This design was run with modified .lib files in place of the original ASAP7 PDK's. Gate delays, capacitances and power were changed (see the excerpt below), so these are not the results of the original ASAP7. The PDK's .lef, .gds and wire RC files are unchanged.

--- src/rtl/box_gen_pkg.sv ---
// Shared constants, colour tables and helpers for the multi-box pixel generator.
package box_gen_pkg;

    localparam int unsigned COLOR_W = 24;
    localparam int unsigned DIR_W   = 4;

    // move_dir bit positions
    localparam int unsigned DIR_RIGHT = 0;
    localparam int unsigned DIR_UP    = 1;
    localparam int unsigned DIR_DOWN  = 2;
    localparam int unsigned DIR_LEFT  = 3;

    typedef enum logic {
        MODE_MANUAL = 1'b0,
        MODE_BOUNCE = 1'b1
    } mode_e;

    typedef struct packed {
        logic [7:0] r;
        logic [7:0] g;
        logic [7:0] b;
    } rgb_t;

    localparam logic [COLOR_W-1:0] DEF_COLOR [8] = '{
        24'hFF0000, 24'h00FF00, 24'h0000FF, 24'hFFFF00,
        24'hFF00FF, 24'h00FFFF, 24'hFF8000, 24'h8000FF
    };

    localparam logic [COLOR_W-1:0] ALT_COLOR [8] = '{
        24'h800000, 24'h008000, 24'h000080, 24'h808000,
        24'h800080, 24'h008080, 24'h804000, 24'h400080
    };

    localparam logic [COLOR_W-1:0] OFF_COLOR = 24'h101010;

    // Initial top-left corner of box i
    function automatic int unsigned x0(input int unsigned i, input int unsigned box_w);
        return 16 + i * (box_w + 16);
    endfunction

    function automatic int unsigned y0(input int unsigned i, input int unsigned box_h);
        return 16 + i * (box_h / 2);
    endfunction

endpackage

--- src/rtl/box_motion.sv ---
// Position and bounce-direction state for one box, updated once per frame tick.
module box_motion
    import box_gen_pkg::*;
#(
    parameter int unsigned PIXEL_W     = 12,
    parameter int unsigned LINE_W      = 12,
    parameter int unsigned X_MAX       = 576,
    parameter int unsigned Y_MAX       = 432,
    parameter int unsigned X_INIT      = 16,
    parameter int unsigned Y_INIT      = 16,
    parameter bit          DY_INIT_NEG = 1'b0
) (
    input  logic               rfr_clk,
    input  logic               reset_n,
    input  logic               frame_tick_i,
    input  logic               move_en_i,
    input  mode_e              mode_i,
    input  logic [DIR_W-1:0]   move_dir_i,
    input  logic [PIXEL_W-1:0] step_i,
    output logic [PIXEL_W-1:0] x_o,
    output logic [LINE_W-1:0]  y_o
);

    localparam logic [PIXEL_W:0] X_LIM = (PIXEL_W+1)'(X_MAX);
    localparam logic [LINE_W:0]  Y_LIM = (LINE_W+1)'(Y_MAX);

    logic [PIXEL_W-1:0] x_q, x_d;
    logic [LINE_W-1:0]  y_q, y_d;
    logic               dx_neg_q, dx_neg_d;
    logic               dy_neg_q, dy_neg_d;

    // Boundary arithmetic one bit wider than the coordinate so nothing wraps
    logic [PIXEL_W:0]   x_step, x_inc;
    logic [LINE_W:0]    y_step, y_inc;
    logic [PIXEL_W-1:0] x_dec;
    logic [LINE_W-1:0]  y_dec;
    logic               x_hit_lo, x_hit_hi, y_hit_lo, y_hit_hi;

    assign x_step   = {1'b0, step_i};
    assign y_step   = {1'b0, LINE_W'(step_i)};
    assign x_inc    = {1'b0, x_q} + x_step;
    assign y_inc    = {1'b0, y_q} + y_step;
    assign x_dec    = x_q - step_i;
    assign y_dec    = y_q - LINE_W'(step_i);
    assign x_hit_lo = ({1'b0, x_q} <= x_step);
    assign y_hit_lo = ({1'b0, y_q} <= y_step);
    assign x_hit_hi = (x_inc >= X_LIM);
    assign y_hit_hi = (y_inc >= Y_LIM);

    // Next position/direction: manual steering or bounce, only on an enabled tick
    always_comb begin
        x_d      = x_q;
        y_d      = y_q;
        dx_neg_d = dx_neg_q;
        dy_neg_d = dy_neg_q;
        if (frame_tick_i && move_en_i) begin
            if (mode_i == MODE_MANUAL) begin
                if (move_dir_i[DIR_RIGHT]) begin
                    x_d = x_hit_hi ? X_LIM[PIXEL_W-1:0] : x_inc[PIXEL_W-1:0];
                end else if (move_dir_i[DIR_LEFT]) begin
                    x_d = x_hit_lo ? '0 : x_dec;
                end else if (move_dir_i[DIR_DOWN]) begin
                    y_d = y_hit_hi ? Y_LIM[LINE_W-1:0] : y_inc[LINE_W-1:0];
                end else if (move_dir_i[DIR_UP]) begin
                    y_d = y_hit_lo ? '0 : y_dec;
                end
            end else begin
                if (!dx_neg_q) begin
                    x_d      = x_hit_hi ? X_LIM[PIXEL_W-1:0] : x_inc[PIXEL_W-1:0];
                    dx_neg_d = x_hit_hi;
                end else begin
                    x_d      = x_hit_lo ? '0 : x_dec;
                    dx_neg_d = !x_hit_lo;
                end
                if (!dy_neg_q) begin
                    y_d      = y_hit_hi ? Y_LIM[LINE_W-1:0] : y_inc[LINE_W-1:0];
                    dy_neg_d = y_hit_hi;
                end else begin
                    y_d      = y_hit_lo ? '0 : y_dec;
                    dy_neg_d = !y_hit_lo;
                end
            end
        end
    end

    // Motion state register
    always_ff @(posedge rfr_clk or negedge reset_n) begin
        if (!reset_n) begin
            x_q      <= PIXEL_W'(X_INIT);
            y_q      <= LINE_W'(Y_INIT);
            dx_neg_q <= 1'b0;
            dy_neg_q <= DY_INIT_NEG;
        end else begin
            x_q      <= x_d;
            y_q      <= y_d;
            dx_neg_q <= dx_neg_d;
            dy_neg_q <= dy_neg_d;
        end
    end

    assign x_o = x_q;
    assign y_o = y_q;

endmodule

--- src/rtl/multi_box_pixel_gen.sv ---
// Draws NUM_BOXES layered rectangles; positions move once per synchronised v_sync rise.
module multi_box_pixel_gen
    import box_gen_pkg::*;
#(
    parameter int unsigned NUM_BOXES = 4,
    parameter int unsigned PIXEL_W   = 12,
    parameter int unsigned LINE_W    = 12,
    parameter int unsigned H_ACTIVE  = 640,
    parameter int unsigned V_ACTIVE  = 480,
    parameter int unsigned BOX_W     = 64,
    parameter int unsigned BOX_H     = 48,
    parameter int unsigned STEP_SLOW = 2,
    parameter int unsigned STEP_FAST = 8
) (
    input  logic                 rfr_clk,
    input  logic                 reset_n,
    input  logic                 video_on,
    input  logic [PIXEL_W-1:0]   pixel_cnt,
    input  logic [LINE_W-1:0]    line_cnt,
    input  logic                 v_sync,
    input  logic [NUM_BOXES-1:0] move_en,
    input  logic [NUM_BOXES-1:0] alt_color,
    input  logic                 bounce_en,
    input  logic [DIR_W-1:0]     move_dir,
    input  logic                 speed,
    output logic                 frame_tick,
    output logic [7:0]           p_red,
    output logic [7:0]           p_green,
    output logic [7:0]           p_blue
);

    localparam int unsigned X_MAX = H_ACTIVE - BOX_W;
    localparam int unsigned Y_MAX = V_ACTIVE - BOX_H;

    if (NUM_BOXES < 1 || NUM_BOXES > 8) begin : g_bad_count
        $error("NUM_BOXES must be 1..8");
    end

    logic                 vs_meta_q, vs_sync_q, vs_prev_q, frame_tick_q;
    logic [NUM_BOXES-1:0] hit_c, hit_q;
    logic                 vid_q;
    rgb_t                 color_c, rgb_q;
    logic [PIXEL_W-1:0]   step_c;
    mode_e                mode_c;
    logic [PIXEL_W-1:0]   box_x [NUM_BOXES];
    logic [LINE_W-1:0]    box_y [NUM_BOXES];

    assign step_c = speed ? PIXEL_W'(STEP_FAST) : PIXEL_W'(STEP_SLOW);
    assign mode_c = bounce_en ? MODE_BOUNCE : MODE_MANUAL;

    // v_sync synchroniser and rising-edge pulse
    always_ff @(posedge rfr_clk or negedge reset_n) begin
        if (!reset_n) begin
            vs_meta_q    <= 1'b0;
            vs_sync_q    <= 1'b0;
            vs_prev_q    <= 1'b0;
            frame_tick_q <= 1'b0;
        end else begin
            vs_meta_q    <= v_sync;
            vs_sync_q    <= vs_meta_q;
            vs_prev_q    <= vs_sync_q;
            frame_tick_q <= vs_sync_q & ~vs_prev_q;
        end
    end

    for (genvar i = 0; i < NUM_BOXES; i++) begin : g_box
        if (x0(i, BOX_W) > X_MAX || y0(i, BOX_H) > Y_MAX) begin : g_bad_init
            $error("initial box position out of range");
        end

        box_motion #(
            .PIXEL_W     (PIXEL_W),
            .LINE_W      (LINE_W),
            .X_MAX       (X_MAX),
            .Y_MAX       (Y_MAX),
            .X_INIT      (x0(i, BOX_W)),
            .Y_INIT      (y0(i, BOX_H)),
            .DY_INIT_NEG ((i % 2) == 1)
        ) u_motion (
            .rfr_clk      (rfr_clk),
            .reset_n      (reset_n),
            .frame_tick_i (frame_tick_q),
            .move_en_i    (move_en[i]),
            .mode_i       (mode_c),
            .move_dir_i   (move_dir),
            .step_i       (step_c),
            .x_o          (box_x[i]),
            .y_o          (box_y[i])
        );

        assign hit_c[i] = (pixel_cnt >= box_x[i]) &&
                          ({1'b0, pixel_cnt} < {1'b0, box_x[i]} + (PIXEL_W+1)'(BOX_W)) &&
                          (line_cnt >= box_y[i]) &&
                          ({1'b0, line_cnt} < {1'b0, box_y[i]} + (LINE_W+1)'(BOX_H));
    end

    // Lowest-index hit wins; otherwise background
    always_comb begin
        color_c = rgb_t'(OFF_COLOR);
        for (int i = int'(NUM_BOXES) - 1; i >= 0; i--) begin
            if (hit_q[i]) begin
                color_c = alt_color[i] ? rgb_t'(ALT_COLOR[i]) : rgb_t'(DEF_COLOR[i]);
            end
        end
    end

    // Two-stage pixel pipeline: hit flags, then gated colour
    always_ff @(posedge rfr_clk or negedge reset_n) begin
        if (!reset_n) begin
            hit_q <= '0;
            vid_q <= 1'b0;
            rgb_q <= '0;
        end else begin
            hit_q <= hit_c;
            vid_q <= video_on;
            rgb_q <= vid_q ? color_c : '0;
        end
    end

    assign frame_tick = frame_tick_q;
    assign p_red      = rgb_q.r;
    assign p_green    = rgb_q.g;
    assign p_blue     = rgb_q.b;

endmodule

--- config.mk ---
export PLATFORM = asap7
export DESIGN_NAME = multi_box_pixel_gen
export DESIGN_NICKNAME = d
export VERILOG_FILES = /design/src/rtl/box_gen_pkg.sv /design/src/rtl/box_motion.sv /design/src/rtl/multi_box_pixel_gen.sv
export SDC_FILE = /design/constraint.sdc
export NUM_CORES = 1
export LEC_CHECK = 0
export BUFFER_PORTS_ARGS = -buffer_cell BUFx2_ASAP7_75t_R
export CORE_ASPECT_RATIO = 0.6
export CORE_MARGIN = 2
export CORE_UTILIZATION = 50
export CORNER = TC
export CTS_CLUSTER_SIZE = 10
export DETAILED_ROUTE_END_ITERATION = 8
export PLACE_DENSITY = 0.7
export SKIP_CTS_REPAIR_TIMING = 1
export SYNTH_ARGS = -nofsm -noshare
export SYNTH_HDL_FRONTEND = slang
export SYNTH_HIERARCHICAL = 1
export SYNTH_MINIMUM_KEEP_SIZE = 0
export SYNTH_SLANG_ARGS = --single-unit
export TC_NLDM_LIB_FILES = /design/modified/asap7sc7p5t_AO_RVT_TT_nldm_211120.lib /design/modified/asap7sc7p5t_INVBUF_RVT_TT_nldm_220122.lib /design/modified/asap7sc7p5t_OA_RVT_TT_nldm_211120.lib /design/modified/asap7sc7p5t_SIMPLE_RVT_TT_nldm_211120.lib /design/modified/asap7sc7p5t_SEQ_RVT_TT_nldm_220123.lib
--- constraint.sdc ---
# times in ps, capacitances in fF
create_clock -name rfr_clk -period 1440 [get_ports rfr_clk]
set_input_delay 288 -clock rfr_clk [delete_from_list [all_inputs] [get_ports rfr_clk]]
set_output_delay 288 -clock rfr_clk [all_outputs]
set_load 2 [all_outputs]
--- asap7_excerpts/config.mk ---
# Some lines of asap7/config.mk
# A value set with ?= is a default, which the design's own settings replace.
export DONT_USE_CELLS          = *x1p*_ASAP7* *xp*_ASAP7*
export DONT_USE_CELLS          += SDF* ICG*
export PLACE_DENSITY ?= 0.60
export MIN_ROUTING_LAYER       ?= M2
export MIN_CLK_ROUTING_LAYER   ?= M4
export MAX_ROUTING_LAYER       ?= M7
--- asap7_excerpts/tech.lef ---
# Some lines of asap7/lef/asap7_tech_1x_201209.lef
LAYER M1
  TYPE ROUTING ;
  DIRECTION VERTICAL ;
  PITCH 0.036 ;
  WIDTH 0.018 ;
END M1
LAYER M2
  TYPE ROUTING ;
  DIRECTION HORIZONTAL ;
  WIDTH 0.018 ;
  PITCH 0.045 0.036 ;
END M2
LAYER M3
  TYPE ROUTING ;
  DIRECTION VERTICAL ;
  PITCH 0.036 ;
  WIDTH 0.018 ;
END M3
LAYER M4
  TYPE ROUTING ;
  DIRECTION HORIZONTAL ;
  PITCH 0.048 ;
  WIDTH 0.024 ;
END M4
LAYER M5
  TYPE ROUTING ;
  DIRECTION VERTICAL ;
  PITCH 0.048 ;
  WIDTH 0.024 ;
END M5
LAYER M6
  TYPE ROUTING ;
  DIRECTION HORIZONTAL ;
  PITCH 0.064 ;
  WIDTH 0.032 ;
END M6
LAYER M7
  TYPE ROUTING ;
  DIRECTION VERTICAL ;
  PITCH 0.064 ;
  WIDTH 0.032 ;
  TYPE ROUTING ;
  DIRECTION VERTICAL ;
END M7
# Some lines of asap7/lef/asap7sc7p5t_28_R_1x_220121a.lef
SITE asap7sc7p5t
  CLASS CORE ;
  SIZE 0.054 BY 0.270 ;
END asap7sc7p5t
--- asap7_excerpts/setRC.tcl ---
# Some lines of asap7/setRC.tcl
# Resistance in kohm and capacitance in fF, per um of wire. Final timing uses extracted values instead.
set_layer_rc -layer M2 -resistance 4.62311E-02 -capacitance 1.84542E-01
set_layer_rc -layer M3 -resistance 3.63251E-02 -capacitance 1.53955E-01
set_layer_rc -layer M4 -resistance 2.03083E-02 -capacitance 1.89434E-01
set_layer_rc -layer M5 -resistance 1.93005E-02 -capacitance 1.71593E-01
set_layer_rc -layer M6 -resistance 1.18619E-02 -capacitance 1.76146E-01
set_layer_rc -layer M7 -resistance 1.25311E-02 -capacitance 1.47030E-01
set_wire_rc -signal -resistance 3.23151E-02 -capacitance 1.73323E-01
set_wire_rc -clock -resistance 5.13971E-02 -capacitance 1.44549E-01
--- asap7_excerpts/modified/cells.lib ---
/* modified .lib (not the original values) */
/* An excerpt, not the whole library; the values are the modified ones that the flow read. It holds,
   for a selection of cell families, the type with the most total area after synthesis of the first
   run. It also covers part of the worst setup path after synthesis of the first run. Delay tables
   are given for some arcs of that path, cut to the rows and columns near its slews and loads. Of an
   arc's conditions, only those that set its delay on the path are kept. The other tables are
   samples, cut to their first index points. Units and nominal conditions, the same in each file,
   are given once. Other cells, attributes and tables are omitted. */
/* /design/modified/asap7sc7p5t_AO_RVT_TT_nldm_211120.lib (modified) */
library (asap7sc7p5t_AO_RVT_TT_nldm_211120) {
  delay_model : table_lookup;
  capacitive_load_unit (1,ff);
  leakage_power_unit : "1pW";
  time_unit : "1ps";
  voltage_unit : "1V";
  nom_voltage : 0.7;
  lu_table_template (delay_template_7x7_x1) {
    variable_1 : input_net_transition;
    variable_2 : total_output_net_capacitance;
  }
  cell (AO21x1_ASAP7_75t_R) {
    area : 0.08748;
    leakage_power () {
      value : 78.8665;
    }
    pin (Y) {
      direction : output;
      function : "(A1 * A2) + (B)";
      max_capacitance : 46.08;
    }
    pin (A1) {
      direction : input;
      capacitance : 0.544905;
      rise_capacitance : 0.544905;
      fall_capacitance : 0.536529;
    }
    pin (A2) {
      direction : input;
      capacitance : 0.55862;
      rise_capacitance : 0.55862;
      fall_capacitance : 0.558218;
    }
    pin (B) {
      direction : input;
      capacitance : 0.559322;
      rise_capacitance : 0.55322;
      fall_capacitance : 0.559322;
    }
  }
  cell (AOI21x1_ASAP7_75t_R) {
    area : 0.11664;
    pin (Y) {
      direction : output;
      function : "(!A1 * !B) + (!A2 * !B)";
      max_capacitance : 23.04;
      timing () {
        related_pin : "B";
        timing_sense : negative_unate;
        timing_type : combinational;
        when : "(A1 * !A2)";
        cell_fall (delay_template_7x7_x1) {
          index_1 ("10, 20");
          index_2 ("0.36, 0.72");
          values ( \
            "7.99708, 9.24749", \
            "10.3188, 12.0177" \
          );
        }
      }
    }
    pin (A1) {
      direction : input;
      capacitance : 1.09027;
      rise_capacitance : 1.07685;
      fall_capacitance : 1.09027;
    }
    pin (A2) {
      direction : input;
      capacitance : 0.944023;
      rise_capacitance : 0.944023;
      fall_capacitance : 0.943216;
    }
    pin (B) {
      direction : input;
      capacitance : 1.11168;
      rise_capacitance : 1.11168;
      fall_capacitance : 1.10975;
    }
  }
}
/* /design/modified/asap7sc7p5t_INVBUF_RVT_TT_nldm_220122.lib (modified) */
library (asap7sc7p5t_INVBUF_RVT_TT_nldm_211120) {
  lu_table_template (delay_template_7x7_x1) {
    variable_1 : input_net_transition;
    variable_2 : total_output_net_capacitance;
  }
  cell (BUFx2_ASAP7_75t_R) {
    area : 0.0729;
    leakage_power () {
      value : 140.519;
    }
    pin (Y) {
      direction : output;
      function : "A";
      max_capacitance : 92.16;
      timing () {
        related_pin : "A";
        timing_sense : positive_unate;
        timing_type : combinational;
        cell_fall (delay_template_7x7_x1) {
          index_1 ("5, 10, 20, 40");
          index_2 ("2.88, 5.76, 11.52");
          values ( \
            "30.9855, 38.5639, 52.5005", \
            "33.4436, 41.0229, 54.9602", \
            "38.6195, 46.1023, 60.1865", \
            "48.1271, 55.7362, 69.7297" \
          );
        }
      }
    }
    pin (A) {
      direction : input;
      capacitance : 0.694563;
      rise_capacitance : 0.694563;
      fall_capacitance : 0.694499;
    }
  }
  cell (INVx1_ASAP7_75t_R) {
    area : 0.04374;
    leakage_power () {
      value : 42.9734;
    }
    pin (Y) {
      direction : output;
      function : "!A";
      max_capacitance : 46.08;
      timing () {
        related_pin : "A";
        timing_sense : negative_unate;
        timing_type : combinational;
        cell_rise (delay_template_7x7_x1) {
          index_1 ("5, 10, 20, 40, 80, 160");
          index_2 ("0.72, 1.44, 2.88, 5.76, 11.52, 23.04, 46.08");
          values ( \
            "10.9824, 15.6476, 24.765, 42.8912, 79.0088, 151.185, 295.487", \
            "13.832, 18.4693, 27.5275, 45.6934, 81.792, 153.871, 298.166", \
            "18.4332, 24.2771, 33.6517, 51.6074, 87.5165, 159.805, 303.93", \
            "24.9469, 32.9108, 44.8954, 63.5394, 99.3957, 171.399, 316.078", \
            "33.5232, 44.716, 61.5977, 86.3682, 123.946, 195.618, 339.49", \
            "45.4187, 60.9045, 84.367, 118.886, 168.699, 244.871, 387.561" \
          );
        }
      }
    }
    pin (A) {
      direction : input;
      capacitance : 0.669522;
      rise_capacitance : 0.669522;
      fall_capacitance : 0.669219;
    }
  }
}
/* /design/modified/asap7sc7p5t_OA_RVT_TT_nldm_211120.lib (modified) */
library (asap7sc7p5t_OA_RVT_TT_nldm_211120) {
  lu_table_template (delay_template_7x7_x1) {
    variable_1 : input_net_transition;
    variable_2 : total_output_net_capacitance;
  }
  cell (OA211x2_ASAP7_75t_R) {
    area : 0.11664;
    pin (Y) {
      direction : output;
      function : "(A1 * B * C) + (A2 * B * C)";
      max_capacitance : 92.16;
      timing () {
        related_pin : "B";
        timing_sense : positive_unate;
        timing_type : combinational;
        when : "(A1 * !A2 * C)";
        cell_rise (delay_template_7x7_x1) {
          index_1 ("20, 40, 80");
          index_2 ("1.44, 2.88");
          values ( \
            "35.1341, 39.8951", \
            "40.5665, 45.2397", \
            "48.2154, 53.1255" \
          );
        }
      }
    }
    pin (A1) {
      direction : input;
      capacitance : 0.663805;
      rise_capacitance : 0.657047;
      fall_capacitance : 0.663805;
    }
    pin (A2) {
      direction : input;
      capacitance : 0.702995;
      rise_capacitance : 0.702645;
      fall_capacitance : 0.702995;
    }
    pin (B) {
      direction : input;
      capacitance : 0.535584;
      rise_capacitance : 0.535584;
      fall_capacitance : 0.527067;
    }
    pin (C) {
      direction : input;
      capacitance : 0.550057;
      rise_capacitance : 0.550057;
      fall_capacitance : 0.538364;
    }
  }
  cell (OA21x2_ASAP7_75t_R) {
    area : 0.10206;
    leakage_power () {
      value : 144.036;
    }
    pin (Y) {
      direction : output;
      function : "(A1 * B) + (A2 * B)";
      max_capacitance : 92.16;
    }
    pin (A1) {
      direction : input;
      capacitance : 0.75437;
      rise_capacitance : 0.744117;
      fall_capacitance : 0.75437;
    }
    pin (A2) {
      direction : input;
      capacitance : 0.795452;
      rise_capacitance : 0.794137;
      fall_capacitance : 0.795452;
    }
    pin (B) {
      direction : input;
      capacitance : 0.778809;
      rise_capacitance : 0.778809;
      fall_capacitance : 0.768551;
    }
  }
}
/* /design/modified/asap7sc7p5t_SIMPLE_RVT_TT_nldm_211120.lib (modified) */
library (asap7sc7p5t_SIMPLE_RVT_TT_nldm_211120) {
  lu_table_template (delay_template_7x7_x1) {
    variable_1 : input_net_transition;
    variable_2 : total_output_net_capacitance;
  }
  power_lut_template (power_template_7x7_x1) {
    variable_1 : input_transition_time;
    variable_2 : total_output_net_capacitance;
  }
  cell (AND2x2_ASAP7_75t_R) {
    area : 0.08748;
    leakage_power () {
      value : 118.331;
    }
    pin (Y) {
      direction : output;
      function : "(A * B)";
      max_capacitance : 92.16;
    }
    pin (A) {
      direction : input;
      capacitance : 0.454326;
      rise_capacitance : 0.454326;
      fall_capacitance : 0.441897;
    }
    pin (B) {
      direction : input;
      capacitance : 0.494743;
      rise_capacitance : 0.494463;
      fall_capacitance : 0.494743;
    }
  }
  cell (AND3x1_ASAP7_75t_R) {
    area : 0.08748;
    pin (Y) {
      direction : output;
      function : "(A * B * C)";
      max_capacitance : 46.08;
      timing () {
        related_pin : "A";
        timing_sense : positive_unate;
        timing_type : combinational;
        cell_fall (delay_template_7x7_x1) {
          index_1 ("40, 80");
          index_2 ("0.72, 1.44, 2.88");
          values ( \
            "25.42, 28.4416, 33.8618", \
            "32.1542, 35.3796, 40.9243" \
          );
        }
      }
    }
    pin (A) {
      direction : input;
      capacitance : 0.55437;
      rise_capacitance : 0.553756;
      fall_capacitance : 0.55437;
    }
    pin (B) {
      direction : input;
      capacitance : 0.519834;
      rise_capacitance : 0.519834;
      fall_capacitance : 0.508635;
    }
    pin (C) {
      direction : input;
      capacitance : 0.519153;
      rise_capacitance : 0.519153;
      fall_capacitance : 0.50692;
    }
  }
  cell (FAx1_ASAP7_75t_R) {
    area : 0.20412;
    pin (CON) {
      direction : output;
      function : "(!A * !B) + (!A * !CI) + (!B * !CI)";
      max_capacitance : 46.08;
      timing () {
        related_pin : "CI";
        timing_sense : negative_unate;
        timing_type : combinational;
        when : "(A * !B)";
        cell_fall (delay_template_7x7_x1) {
          index_1 ("40, 80, 160, 320");
          index_2 ("0.72, 1.44");
          values ( \
            "28.8411, 35.0211", \
            "37.6734, 45.7231", \
            "48.7588, 59.7945", \
            "62.8682, 77.5485" \
          );
        }
      }
    }
    pin (SN) {
      direction : output;
      function : "(A * B * !CI) + (A * !B * CI) + (!A * B * CI) + (!A * !B * !CI)";
      max_capacitance : 46.08;
    }
    pin (A) {
      direction : input;
      capacitance : 1.82696;
      rise_capacitance : 1.82329;
      fall_capacitance : 1.82696;
    }
    pin (B) {
      direction : input;
      capacitance : 1.99671;
      rise_capacitance : 1.99586;
      fall_capacitance : 1.99671;
    }
    pin (CI) {
      direction : input;
      capacitance : 1.49446;
      rise_capacitance : 1.4923;
      fall_capacitance : 1.49446;
    }
  }
  cell (MAJx2_ASAP7_75t_R) {
    area : 0.13122;
    leakage_power () {
      value : 228.104;
    }
    pin (Y) {
      direction : output;
      function : "(A * B) + (A * C) + (B * C)";
      max_capacitance : 92.16;
      internal_power () {
        related_pin : "C";
        when : "(!A * B)";
        rise_power (power_template_7x7_x1) {
          index_1 ("5, 10");
          index_2 ("1.44, 2.88");
          values ( \
            "0.134855, 0.141295", \
            "0.130195, 0.136886" \
          );
        }
      }
    }
    pin (A) {
      direction : input;
      capacitance : 0.597618;
      rise_capacitance : 0.597254;
      fall_capacitance : 0.597618;
    }
    pin (B) {
      direction : input;
      capacitance : 1.12771;
      rise_capacitance : 1.11877;
      fall_capacitance : 1.12771;
    }
    pin (C) {
      direction : input;
      capacitance : 0.95901;
      rise_capacitance : 0.95901;
      fall_capacitance : 0.958178;
    }
  }
  cell (NAND2x1_ASAP7_75t_R) {
    area : 0.08748;
    leakage_power () {
      value : 57.4784;
    }
    pin (Y) {
      direction : output;
      function : "(!A) + (!B)";
      max_capacitance : 46.08;
      timing () {
        related_pin : "A";
        timing_sense : negative_unate;
        timing_type : combinational;
        cell_rise (delay_template_7x7_x1) {
          index_1 ("20, 40, 80");
          index_2 ("0.72, 1.44");
          values ( \
            "31.3439, 37.3215", \
            "42.4497, 50.3874", \
            "58.0905, 69.3465" \
          );
        }
      }
    }
    pin (A) {
      direction : input;
      capacitance : 1.38626;
      rise_capacitance : 1.38626;
      fall_capacitance : 1.33556;
    }
    pin (B) {
      direction : input;
      capacitance : 1.38646;
      rise_capacitance : 1.38438;
      fall_capacitance : 1.38646;
    }
  }
  cell (NOR2x1_ASAP7_75t_R) {
    area : 0.08748;
    leakage_power () {
      value : 73.0359;
    }
    pin (Y) {
      direction : output;
      function : "(!A * !B)";
      max_capacitance : 46.08;
      timing () {
        related_pin : "A";
        timing_sense : negative_unate;
        timing_type : combinational;
        cell_rise (delay_template_7x7_x1) {
          index_1 ("40, 80, 160");
          index_2 ("0.72, 1.44, 2.88, 5.76");
          values ( \
            "23.5952, 29.0635, 38.5648, 55.1375", \
            "29.3991, 36.6497, 48.5999, 68.1838", \
            "35.6404, 45.7319, 61.6475, 87.0293" \
          );
        }
      }
    }
    pin (A) {
      direction : input;
      capacitance : 1.3218;
      rise_capacitance : 1.27214;
      fall_capacitance : 1.3218;
    }
    pin (B) {
      direction : input;
      capacitance : 1.34268;
      rise_capacitance : 1.34268;
      fall_capacitance : 1.33942;
    }
  }
  cell (OR3x1_ASAP7_75t_R) {
    area : 0.08748;
    leakage_power () {
      value : 64.2112;
    }
    pin (Y) {
      direction : output;
      function : "(A) + (B) + (C)";
      max_capacitance : 46.08;
      timing () {
        related_pin : "A";
        timing_sense : positive_unate;
        timing_type : combinational;
        cell_rise (delay_template_7x7_x1) {
          index_1 ("5, 10");
          index_2 ("0.72, 1.44");
          values ( \
            "16.897, 20.7835", \
            "19.0251, 22.9043" \
          );
        }
      }
    }
    pin (A) {
      direction : input;
      capacitance : 0.556018;
      rise_capacitance : 0.556018;
      fall_capacitance : 0.554047;
    }
    pin (B) {
      direction : input;
      capacitance : 0.519878;
      rise_capacitance : 0.509238;
      fall_capacitance : 0.519878;
    }
    pin (C) {
      direction : input;
      capacitance : 0.520147;
      rise_capacitance : 0.508515;
      fall_capacitance : 0.520147;
    }
  }
  cell (TIEHIx1_ASAP7_75t_R) {
    area : 0.04374;
    leakage_power () {
      value : 1.02589;
    }
    pin (H) {
      direction : output;
      function : "1";
    }
  }
  cell (XNOR2x2_ASAP7_75t_R) {
    area : 0.16038;
    leakage_power () {
      value : 127.73;
    }
    pin (Y) {
      direction : output;
      function : "(A * B) + (!A * !B)";
      max_capacitance : 92.16;
      timing () {
        related_pin : "A";
        timing_sense : positive_unate;
        timing_type : combinational;
        when : "B";
        cell_rise (delay_template_7x7_x1) {
          index_1 ("5, 10, 20");
          index_2 ("1.44, 2.88, 5.76");
          values ( \
            "44.9116, 52.4911, 65.5075", \
            "47.2796, 54.8581, 67.8771", \
            "51.8904, 59.4437, 72.4143" \
          );
        }
      }
      internal_power () {
        related_pin : "B";
        when : "!A";
        rise_power (power_template_7x7_x1) {
          index_1 ("5, 10, 20");
          index_2 ("1.44, 2.88");
          values ( \
            "0.455413, 0.462702", \
            "0.451731, 0.458718", \
            "0.446309, 0.453296" \
          );
        }
      }
    }
    pin (A) {
      direction : input;
      capacitance : 1.15746;
      rise_capacitance : 1.15239;
      fall_capacitance : 1.15746;
    }
    pin (B) {
      direction : input;
      capacitance : 1.11901;
      rise_capacitance : 1.11901;
      fall_capacitance : 0.994566;
    }
  }
}
/* /design/modified/asap7sc7p5t_SEQ_RVT_TT_nldm_220123.lib (modified) */
library (asap7sc7p5t_SEQ_RVT_TT_nldm_220123) {
  lu_table_template (delay_template_7x7) {
    variable_1 : input_net_transition;
    variable_2 : total_output_net_capacitance;
  }
  power_lut_template (passive_power_template_7x1) {
    variable_1 : input_transition_time;
  }
  cell (DFFASRHQNx1_ASAP7_75t_R) {
    area : 0.37908;
    leakage_power () {
      value : 181.79;
    }
    pin (QN) {
      direction : output;
      function : "IQN";
      max_capacitance : 46.08;
      timing () {
        related_pin : "CLK";
        timing_sense : non_unate;
        timing_type : rising_edge;
        cell_rise (delay_template_7x7) {
          index_1 ("5, 10, 20");
          index_2 ("0.72, 1.44, 2.88");
          values ( \
            "85.6476, 94.3092, 108.553", \
            "88.5279, 97.1867, 111.44", \
            "94.1314, 102.819, 117.057" \
          );
        }
      }
    }
    pin (CLK) {
      direction : input;
      capacitance : 0.476786;
      rise_capacitance : 0.476786;
      fall_capacitance : 0.474929;
      internal_power () {
        when : "(!D * !RESETN * !SETN * !QN)";
        rise_power (passive_power_template_7x1) {
          index_1 ("5, 10");
          values ( \
            "0.248323, 0.24562" \
          );
        }
      }
    }
    pin (D) {
      direction : input;
      capacitance : 0.578529;
      rise_capacitance : 0.578529;
      fall_capacitance : 0.575518;
    }
    pin (RESETN) {
      direction : input;
      capacitance : 0.761984;
      rise_capacitance : 0.761984;
      fall_capacitance : 0.759444;
    }
    pin (SETN) {
      direction : input;
      capacitance : 1.11183;
      rise_capacitance : 1.10956;
      fall_capacitance : 1.11183;
    }
    ff (IQN,IQNN) {
      clear : "!SETN";
      clocked_on : "CLK";
      next_state : "!D";
      preset : "!RESETN";
    }
  }
}
Results with the modified .lib:
After elaboration in Yosys (flattened, before gate mapping)

Index checks and enable logic that the tools add are counted.
Widths: inputs -> output; s select.

Muxes and demuxes: 75
Reduce and logical (&&, ||, !) cells: 38
Eq/ne operators: 2
$lt $le $gt $ge: 32
Shifts and indexed selects: 0
Bitwise operators: 2
Multipliers: 0
Div/mod/pow operators: 0
Add/sub/neg operators: 24

Operators by type and width:

| cell                  | number |
|---|---|
| $mux 12               | 56 |
| $mux 24               | 5 |
| $add 12x4->13         | 8 |
| $lt 12x13->1          | 8 |
| $ge 12x12->1          | 8 |
| $le 12x4->1           | 8 |
| $sub 12x4->12         | 8 |
| $add 12x6->13 const B | 4 |
| $add 12x7->13 const B | 4 |
| $ge 13x10->1 const B  | 4 |
| $ge 13x9->1 const B   | 4 |
| $mux 23               | 2 |
| $logic_and 1x1->1     | 16 |
| $reduce_and 2->1      | 8 |
| $reduce_and 4->1      | 4 |
| $mux 15               | 1 |
| $mux 1                | 9 |
| $logic_not 1->1       | 8 |
| $mux 7                | 1 |
| $reduce_bool 3->1     | 2 |
| $mux 4                | 1 |
| $ne 2x1->1 const B    | 2 |
| $and 1x1->1           | 1 |
| $not 1->1             | 1 |

Register bits: 137
Output and inout bits: 25
RAM bits: 0
Logic and storage cells: 198
Memories: 0
Input bits: 42
Bits in read-only memories: 0
Latch bits: 0

Depth between registers and ports, before layout

Gate-level depths: netlist of the first run.

Depth after elaboration: 8
Mapped depth: 19
Mapped depth without buffers: 18

Modules after synthesis

Netlist of the first run, hierarchy kept.

By module, submodules not included:

| module                             | sequential area each (um2) | times used | area each (um2) | cells an instance |
|---|---|---|---|---|
| box_motion (g_box[0].u_motion ...) | 9.856                      | 3          | 59.443          | 480 |
| multi_box_pixel_gen                | 6.823                      | 1          | 76.632          | 685 |
| box_motion (g_box[2].u_motion)     | 9.856                      | 1          | 59.836          | 479 |

Worst setup path before layout of the first run

Ideal clock, no wire load.

Path type: input to register
Start: input speed
End: register g_box[2].u_motion.x_q[6]
Slack: 196.8 ps
Arrival time: 1226.0 ps
Data required time: 1422.8 ps
Stages on the path: 18
Path buffers: 1
Cell sequence: INVx1 -> FAx1 -> INVx1 -> MAJx2 -> AO221x1 -> AND3x1 -> AOI221x1 -> NOR2x1 -> MAJx2 -> MAJx2 -> INVx1 -> FAx1 -> FAx1 -> AND3x1 -> BUFx2 -> NAND2x1 -> OA211x2 -> AOI21x1

Longest elaborated chain between the ends: 6
Elaborated cells on any way between the ends: 11
Classes of those cells: 2 x add/sub; 2 x order compare; 7 x mux

RTL lines:

| what                                           | line                                                 | source |
|---|---|---|
| start: declaration                             | multi_box_pixel_gen.sv:25                            | `input logic speed,` |
| $mux 4 (*)                                     | multi_box_pixel_gen.sv:48                            | `assign step_c = speed ? PIXEL_W'(STEP_FAST) : PIXEL_W'(STEP_SLOW);` |
| $add 12x4->13 (tied with other cells)          | box_motion.sv:41                                     | `assign x_inc = {1'b0, x_q} + x_step;` |
| $ge 13x10->1 / $mux 12 (equally long branches) | box_motion.sv:47, box_motion.sv:61, box_motion.sv:72 |  |
| $mux 12 (on tied branches)                     | box_motion.sv:59, box_motion.sv:69, box_motion.sv:60 |  |
| $mux 12 (on tied branches)                     | box_motion.sv:58, box_motion.sv:68                   |  |
| $mux 12 (*)                                    | box_motion.sv:57                                     | `if (mode_i == MODE_MANUAL) begin` |
| end signal: assignment                         | box_motion.sv:89                                     | `x_q <= PIXEL_W'(X_INIT);` |
| end: declaration                               | box_motion.sv:27                                     | `logic [PIXEL_W-1:0] x_q, x_d;` |

Every way passes the cells marked *; elsewhere a longest branch is shown, timed or not. The select of a mux whose other input is x is not followed.
A chain may end at the register's enable or synchronous reset.

Final worst setup path of the first run

Start: input speed
End: register g_box[1].u_motion.x_q[6]

Longest elaborated chain between the ends: 6
Elaborated cells on any way between the ends: 11
Classes of those cells: 2 x add/sub; 2 x order compare; 7 x mux

RTL lines:

| what                                           | line                                                 | source |
|---|---|---|
| $mux 4 (*)                                     | multi_box_pixel_gen.sv:48                            |  |
| net step_c[1]                                  | multi_box_pixel_gen.sv:43                            | `logic [PIXEL_W-1:0] step_c;` |
| $add 12x4->13 (tied with other cells)          | box_motion.sv:41                                     |  |
| $ge 13x10->1 / $mux 12 (equally long branches) | box_motion.sv:47, box_motion.sv:61, box_motion.sv:72 |  |
| $mux 12 (on tied branches)                     | box_motion.sv:59, box_motion.sv:69, box_motion.sv:60 |  |
| $mux 12 (on tied branches)                     | box_motion.sv:58, box_motion.sv:68                   |  |
| $mux 12 (*)                                    | box_motion.sv:57                                     |  |
| end signal: assignment                         | box_motion.sv:89                                     |  |
| end: declaration                               | box_motion.sv:27                                     |  |

The timed path passes the listed nets; every way through them passes the cells marked *. The select of a mux whose other input is x is not followed.

Use of the excerpt's cells after synthesis of the first run

Instances and area:

| cell                          | number | total area (um2) |
|---|---|---|
| DFFASRHQNx1                   | 122    | 46.248 |
| XNOR2x2                       | 210    | 33.680 |
| MAJx2                         | 126    | 16.534 |
| AND2x2                        | 157    | 13.734 |
| AO21x1                        | 152    | 13.297 |
| INVx1                         | 298    | 13.035 |
| NAND2x1                       | 126    | 11.022 |
| OA21x2                        | 101    | 10.308 |
| OR3x1                         | 100    | 8.748 |
| OA211x2                       | 70     | 8.165 |
| BUFx2                         | 108    | 7.873 |
| AND3x1                        | 85     | 7.436 |
| NOR2x1                        | 83     | 7.261 |
| AOI21x1                       | 53     | 6.182 |
| FAx1                          | 28     | 5.715 |
| TIEHIx1                       | 5      | 0.219 |
| types not in the excerpt (45) | 780    | 105.340 |
| total                         | 2604   | 314.797 |

Cell delays on the worst setup path before layout of the first run

Ideal clock, no wire load.

Path type: input to register
Arrival at the input port: 288.0 ps

Arcs:

| cell     | pins    | transitions | input slew (ps) | output load (fF) | arc delay (ps) |
|---|---|---|---|---|---|
| INVx1    | A->Y    | fall->rise  | 0.0             | 45.30            | 287.9 |
| FAx1     | A->CON  | rise->fall  | 629.6           | 1.66             | 101.2 |
| INVx1    | A->Y    | fall->rise  | 139.5           | 0.96             | 47.2 |
| MAJx2    | C->Y    | rise->rise  | 57.0            | 2.41             | 42.5 |
| AO221x1  | A2->Y   | rise->rise  | 22.0            | 0.52             | 32.1 |
| AND3x1   | B->Y    | rise->rise  | 13.3            | 2.40             | 35.5 |
| AOI221x1 | B1->Y   | rise->fall  | 29.1            | 2.52             | 34.8 |
| NOR2x1   | A->Y    | fall->rise  | 68.8            | 1.96             | 38.6 |
| MAJx2    | C->Y    | rise->rise  | 46.3            | 0.96             | 36.4 |
| MAJx2    | C->Y    | rise->rise  | 15.8            | 0.67             | 28.1 |
| INVx1    | A->Y    | rise->fall  | 12.4            | 1.49             | 17.7 |
| FAx1     | CI->CON | fall->rise  | 20.8            | 1.49             | 35.0 |
| FAx1     | CI->CON | rise->fall  | 85.6            | 1.00             | 41.6 |
| AND3x1   | A->Y    | fall->fall  | 50.0            | 1.36             | 29.9 |
| BUFx2    | A->Y    | fall->fall  | 14.5            | 5.83             | 43.5 |
| NAND2x1  | A->Y    | fall->rise  | 34.4            | 0.54             | 37.5 |
| OA211x2  | B->Y    | rise->rise  | 36.2            | 1.11             | 38.5 |
| AOI21x1  | B->Y    | rise->fall  | 15.2            | 0.58             | 10.1 |

Arrival time: 1226.0 ps
Data required time: 1422.8 ps
Slack: 196.8 ps

Results with the modified .lib:
==> results of run 1 <==
report_power, final:
| group | total [mW] | switching (mW) | internal, mW |
|---|---|---|---|
| Sequential | 0.148 | 0.0459 | 0.102 |
| Combinational | 0.709 | 0.370 | 0.338 |
| Clock | 0.160 | 0.0631 | 0.0966 |
| Total | 1.02 | 0.479 | 0.537 |
cell usage after synthesis (all sizes together), types with 87 or more instances:
cell / instances / area, um2
INV: 304 / 13.5
OR2: 89 / 7.81
MAJ: 127 / 16.7
AND2: 158 / 13.9
XNOR2: 218 / 35.1
OR3: 100 / 8.75
NOR2: 87 / 7.84
DFFASRHQN: 122 / 46.2
NAND2: 131 / 11.8
AO22: 97 / 12.7
BUF: 143 / 11.6
OA21: 101 / 10.3
AO21: 152 / 13.3
final cells by class:
type | instances | area [um2]
clock buffers | 25 | 7.06
clock inverters | 7 | 0.583
fillers | 3265 | 287
inverters | 304 | 13.5
multi-input cells | 2029 | 243
flip-flops and latches | 122 | 46.2
well taps | 178 | 5.19
tie cells | 241 | 10.5
repair buffers | 74 | 5.69
registers in the layout (all words and copies together) (netlist names):
name                     count
frame_tick                   1
g_box.u_motion/dx_neg_q      4
g_box.u_motion/dy_neg_q      4
g_box.u_motion/x_o          48
g_box.u_motion/y_o          48
hit_q                        4
p_blue                       3
p_green                      3
p_red                        3
vid_q                        1
vs_meta_q                    1
vs_prev_q                    1
vs_sync_q                    1
worst paths after layout:
| check | end | from | slack [ps] |
|---|---|---|---|
| worst max-delay path | g_box[1].u_motion/x_o[6] | speed | 357 |
| worst min-delay path | vs_prev_q | vs_sync_q | 79 |
| worst max register to register | g_box[2].u_motion/x_o[5] | g_box[2].u_motion/x_o[4] | 577 |
| worst min register to register | vs_prev_q | vs_sync_q | 79 |
| max in group asynchronous | g_box[0].u_motion/x_o[4] | reset_n | 998 |
| min in group asynchronous | g_box[1].u_motion/x_o[9] | reset_n | 149 |
worst max-delay path: stages:
cell and delay (ps):
BUFx3_ASAP7_75t_R 59, INVx4_ASAP7_75t_R 108, BUFx3_ASAP7_75t_R 109, FAx1_ASAP7_75t_R 58, INVx1_ASAP7_75t_R 37, MAJx2_ASAP7_75t_R 41
AO22x1_ASAP7_75t_R 33, AND4x1_ASAP7_75t_R 42, OA31x2_ASAP7_75t_R 40, MAJx2_ASAP7_75t_R 38, OAI21x1_ASAP7_75t_R 18, FAx1_ASAP7_75t_R 37
FAx1_ASAP7_75t_R 47, AND2x2_ASAP7_75t_R 50, NAND2x2_ASAP7_75t_R 65, NOR2x1_ASAP7_75t_R 55, OA31x2_ASAP7_75t_R 39
metrics by stage:
| stage | hold WS [ps] | cell area, um2 | setup WS (ps) |
|---|---|---|---|
| 6_report | 79.0 | 332 | 357 |
| 5_1_grt | 81.1 | 332 | 342 |
| 4_1_cts | 78.4 | 332 | 380 |
| 3_5_place_dp | 86.2 | 324 | 240 |
| 3_3_place_gp | 84.0 | 324 | 260 |
| 2_1_floorplan | 82.7 | 325 | 197 |
layer usage:
| metal | part of all wire, % | wire (um) |
|---|---|---|
| M7 | 0 | 0 |
| M6 | 0.035 | 3 |
| M5 | 1.8 | 150 |
| M4 | 17 | 1480 |
| M3 | 42 | 3610 |
| M2 | 38 | 3280 |
logic make-up after synthesis:
family          after synthesis
compound gates              762
fa+ha+maj                   155
xor+xnor                    302
flops                       122
simple gates                810
buf+inv                     447
other cells                   6
==> results.md, run 1 <==
* DRC Markers at 0
* Sum of overflow across all layers after global routing at 0
* Final core area utilization at 53.6%
* Crit. End Element: flip-flop
* Global placer's final weighted congestion at 0.617
* M2 usage at 30.3%
* Signed area change from the synthesized netlist to the final layout at 5.47%
* Number of vias in the routed layout at 26571
* Critical path data required time at 1557 ps
* Level count of the clock H-tree at 4
* Number of clock sinks seen by CTS at 122
* Total Power at 1.02 mW
* Number of diodes added for antenna fixing at 0
* Relative slew margins at 18.3%
* Clock Latency Late Sink at 140 ps
* Most common flop cell mapped by yosys: DFFASRHQNx1_ASAP7_75t_R
* Initial Util at 50.9%
* Fin. max-slew vios at 0
* Total die area at 853 um2
* Data arrival time of the critical path at 1200 ps
* I/O pin total at 67
* Total standard cell area after synthesis at 315 um2
* Final setup violation count at 0
* Post-route setup TNS at 0 ps
* Vias/cell at 8.92
* Clock tree skew after final layout at 11.2 ps
* Root buffer selected by CTS: BUFx8_ASAP7_75t_R
* Hold path cells at 1
* Die span in x at 36.4 um
* Sequential element share of the synthesized area at 14.7%
* Clock input transition at the sequential cells of the worst setup and hold paths at 21 ps
* Final standard cell count with taps included and fillers excluded at 2980
* Net count of the finished layout at 2859
* GRT Max-Usage Layer: M2
* Simple logic cell fraction of the synthesized area at 24.4%
* Count of final hold-check violations at 0
* Commonest cells after routing, fill and taps aside: INVx1_ASAP7_75t_R (298), XNOR2x2_ASAP7_75t_R (210), AND2x2_ASAP7_75t_R (157)
* Share of the synthesized netlist area taken by xor and xnor gates at 15.4%
* Setup repair after global routing missed its margin: false
* M3 routing resource usage after global routing at 19.7%
* Number of maximum-capacitance constraint violations at 0
* Cell depth of the worst flop-to-flop path at 16
* Share of synthesized cell area in full adder, half adder and majority cells at 7.11%
* Ratio of final minimum period to clock period at 75.2%
* GR Layer Usage M4 at 4.70%
* CTS buffer count at 17
* Vias in the first global route at 22354
* Port bufs at 66
* DRC marker count from the first detailed-route iteration at 772
* Global-route wire length before repair at 12.6 mm
* Worst VDD drop at 1.34 mV
* Avg Cell Area, Syn at 0.121 um2
* Maximum number of pins on one net before global-route repair at 58
* Ratio of total power to cell area at 3060 nW/um2
* Worst hold path type: flip-flop to flip-flop
* Placed cell count at 2948
* Placeable core region at 619 um2
* Number of placement rows at 71
* Clock tree from TritonCTS: done
* Most frequent standard cell in the layout excluding fill and tap cells: INVx1_ASAP7_75t_R
* Startpoint Class: input port
* Initial DRT Pass Iterations at 6
* GRT Total Usage at 11.5%
* Share of final-layout standard cells stronger than drive strength 1 at 37.9%
* Dominant combinational cell family by area after synthesis: compound AO/OA/AOI/OAI gates
* Routed WL per cell at 2.86 um
* Register bit count reported by yosys at 122
* Share of the synthesized area in compound gates (AO/OA/AOI/OAI) at 30.3%
* Die span in y at 23.4 um
* Clock period minus final worst setup slack at 1083 ps
* Result of the run: finished clean
* Static leakage at 181 nW
* Synthesized instance count at 2604
* Yosys warning count at 36
* Crit path kind: input port to flip-flop
* Detailed placer's ending HPWL at 6.59 mm
* Number of antenna-violating nets in the routed design at 0
* Max frequency at 923 MHz
* Wirelength, routed at 8.51 mm
* Deepest clock path buffer count at 2
* Number of distinct standard cells referenced by the synthesized netlist at 61
* Top fanout value on the critical path at 29
* Fraction of registers with async set/reset at 100%
* Slew at the pin with the worst max-slew slack at 261 ps
Power figures use the tool's default switching activity.
==> inputs of run 2 (changes only) <==
--- a/config.mk
+++ b/config.mk
@@ -12,7 +12,7 @@
 export CORNER = TC
 export CTS_CLUSTER_SIZE = 10
 export DETAILED_ROUTE_END_ITERATION = 8
-export PLACE_DENSITY = 0.7
+export PLACE_DENSITY = 0.73
 export SKIP_CTS_REPAIR_TIMING = 1
 export SYNTH_ARGS = -nofsm -noshare
 export SYNTH_HDL_FRONTEND = slang
==> constraint.sdc (replaced) <==
# times in ps, capacitances in fF
create_clock -name rfr_clk -period 903 [get_ports rfr_clk]
set_input_delay 180.6 -clock rfr_clk [delete_from_list [all_inputs] [get_ports rfr_clk]]
set_output_delay 180.6 -clock rfr_clk [all_outputs]
set_load 2 [all_outputs]
Results with the modified .lib:
==> run 2 against run 1 <==
Effect of this change: hold slack worse by 47 ps; critical path type is now flip-flop to flip-flop; clock skew is 6.1 ps higher; final cell count is 0.34% higher; clock power is 65% higher; utilization is 0.22 points higher; register-to-register slack worse by 520 ps; via count is 0.99% higher; routed wire length is 1.9% higher; sequential power is 61% higher; first-iteration DRC count is 6.0% higher; die area stayed put; cell area is 0.40% higher.
==> results.md, run 2 (synthesis results as in run 1) <==
* Crit path kind: flip-flop to flip-flop
* Relative slew margins at 20.9%
* Number of diodes added for antenna fixing at 0
* Ratio of final minimum period to clock period at 93.6%
* Crit path largest cell delay at 128 ps
* CP most frequent cell: INVx1_ASAP7_75t_R
* Port bufs at 66
* Clock Latency Late Sink at 144 ps
* Cell depth of the worst flop-to-flop path at 13
* Slew at the pin with the worst max-slew slack at 253 ps
* Number of placement rows at 71
* Global-route wire length before repair at 12.8 mm
* Setup repair after global routing missed its margin: false
* Detailed placer's ending HPWL at 6.83 mm
* Number of antenna-violating nets in the routed design at 0
* Routed WL per cell at 2.90 um
* Die span in x at 36.4 um
* Count of final hold-check violations at 0
* Static leakage at 182 nW
* Final setup violation count at 0
* Cell breakdown of the critical path: INVx1 -> FAx1 -> INVx1 -> FAx1 -> INVx1 -> AO22x1 -> OA211x2 -> OA21x2 -> XNOR2x2 -> OA21x2 -> AND4x1 -> AO221x1 -> AO31x2
* Worst hold path type: input port to flip-flop
* WHS at 32.3 ps
* DRC marker count from the first detailed-route iteration at 818
* Post-route setup TNS at 0 ps
* Placeable core region at 619 um2
* Clock input transition at the sequential cells of the worst setup and hold paths at 22 ps
* Maximum number of pins on one net before global-route repair at 61
* Clock tree skew after final layout at 17.3 ps
* Ratio of total power to cell area at 4920 nW/um2
* Top fanout value on the critical path at 12
* Signed area change from the synthesized netlist to the final layout at 5.90%
* Clock period minus final worst setup slack at 845 ps
* Commonest cells after routing, fill and taps aside: INVx1_ASAP7_75t_R (297), XNOR2x2_ASAP7_75t_R (210), AND2x2_ASAP7_75t_R (157)
* Initial DRT Pass Iterations at 4
* Non-Filler Cell Area, Final at 333 um2
* Total die area at 853 um2
* Placement Cell Area at 325 um2
* Wire length on M3 at 3.60 mm
* Filler instances at 3176
* Crit. End Element: flip-flop
* Crit path setup slack, layout at 58.1 ps
* M2 wire length at 3.35 mm
* Share of final-layout standard cells stronger than drive strength 1 at 38.2%
* Die span in y at 23.4 um
* Fin. max-slew vios at 0
* Sum of overflow across all layers after global routing at 0
* Worst VDD drop at 1.98 mV
* Startpoint Class: flip-flop
* Final core area utilization at 53.9%
* GRT Total Usage at 11.7%
* Root buffer selected by CTS: BUFx8_ASAP7_75t_R
* Result of the run: finished clean
* Worst setup slack for register-to-register paths at 58 ps
* Vias in the first global route at 22619
* Number of clock sinks seen by CTS at 122
* Number of maximum-capacitance constraint violations at 0
* Routed length on M4 at 1.54 mm
* DRC Markers at 0
* Vias/cell at 8.97
* Hold path cells at 1
* Post-placement setup slack at 1.49 ps
* Data arrival time of the critical path at 956 ps
* Critical path data required time at 1014 ps
* Number of vias in the routed layout at 26835
* Net count of the finished layout at 2869
* Deepest clock path buffer count at 2
* Placed cell count at 2958
* Initial Util at 50.9%
* Max frequency at 1180 MHz
* Global placer's final weighted congestion at 0.629
* Total Power at 1.64 mW
* Clock tree from TritonCTS: done
* Critical-path top delay cell: DFFASRHQNx1_ASAP7_75t_R
* CTS buffer count at 17
* I/O pin total at 67
* Final standard cell count with taps included and fillers excluded at 2990
* Most frequent standard cell in the layout excluding fill and tap cells: INVx1_ASAP7_75t_R
* Wirelength, routed at 8.67 mm
* Level count of the clock H-tree at 4
* Highest Signal Layer: M6
run 2: cell types whose count changed in the layout (fill, tap and decap cells not counted):
cell	change
BUFx3_ASAP7_75t_R	+8
BUFx5_ASAP7_75t_R	+2
BUFx6f_ASAP7_75t_R	+2
BUFx16f_ASAP7_75t_R	+1
INVx1_ASAP7_75t_R	-1
INVx3_ASAP7_75t_R	-1
INVx4_ASAP7_75t_R	-1
run 2: layout make-up:
cell class	instances	area (um2)	share of cell area (%)
multi-input combinational	2029	243	73.0
sequential	122	46.2	13.9
inverter	304	13.5	4.05
tie	241	10.5	3.16
clock buffer	28	7.61	2.28
timing repair buffer	84	6.68	2.00
tap	178	5.19	1.56
clock inverter	4	0.379	0.114
run 2: worst paths after layout:
check                                                 end                startpoint
worst max-delay path             g_box[2].u_motion/x_o[5]  g_box[2].u_motion/x_o[1]
worst min-delay path                            vs_meta_q                    v_sync
worst max register to register   g_box[2].u_motion/x_o[5]  g_box[2].u_motion/x_o[1]
worst min register to register                  vs_sync_q                 vs_meta_q
max in group asynchronous        g_box[2].u_motion/x_o[7]                   reset_n
min in group asynchronous       g_box[1].u_motion/y_o[11]                   reset_n
run 2: routing by layer:
layer / global-route usage, % / vias up
M6: 0.143 / 0
M1: - / 9383
M3: 19.6 / 2487
M4: 5.02 / 137
M7: 0 / -
M5: 1.67 / 8
M2: 31.3 / 14820
run 2: worst max-delay path, delay by kind of cell (launching register included):
| family | cells | cell delay, ps |
|---|---|---|
| AOI/OAI and AO/OA | 6 | 227 |
| xor gates and xnor gates | 1 | 67 |
| buffers and inverters | 3 | 183 |
| and+or+nand+nor | 1 | 68 |
| DFF | 1 | 128 |
| adders and majority gates | 2 | 135 |
run 2: report_power, final:
group | leakage [nW] | total, mW | internal [mW] | switching, mW
clock | 12.6 | 0.264 | 0.163 | 0.101
combinational | 157 | 1.14 | 0.542 | 0.597
sequential | 12.6 | 0.238 | 0.163 | 0.0747
total | 182 | 1.64 | 0.869 | 0.772
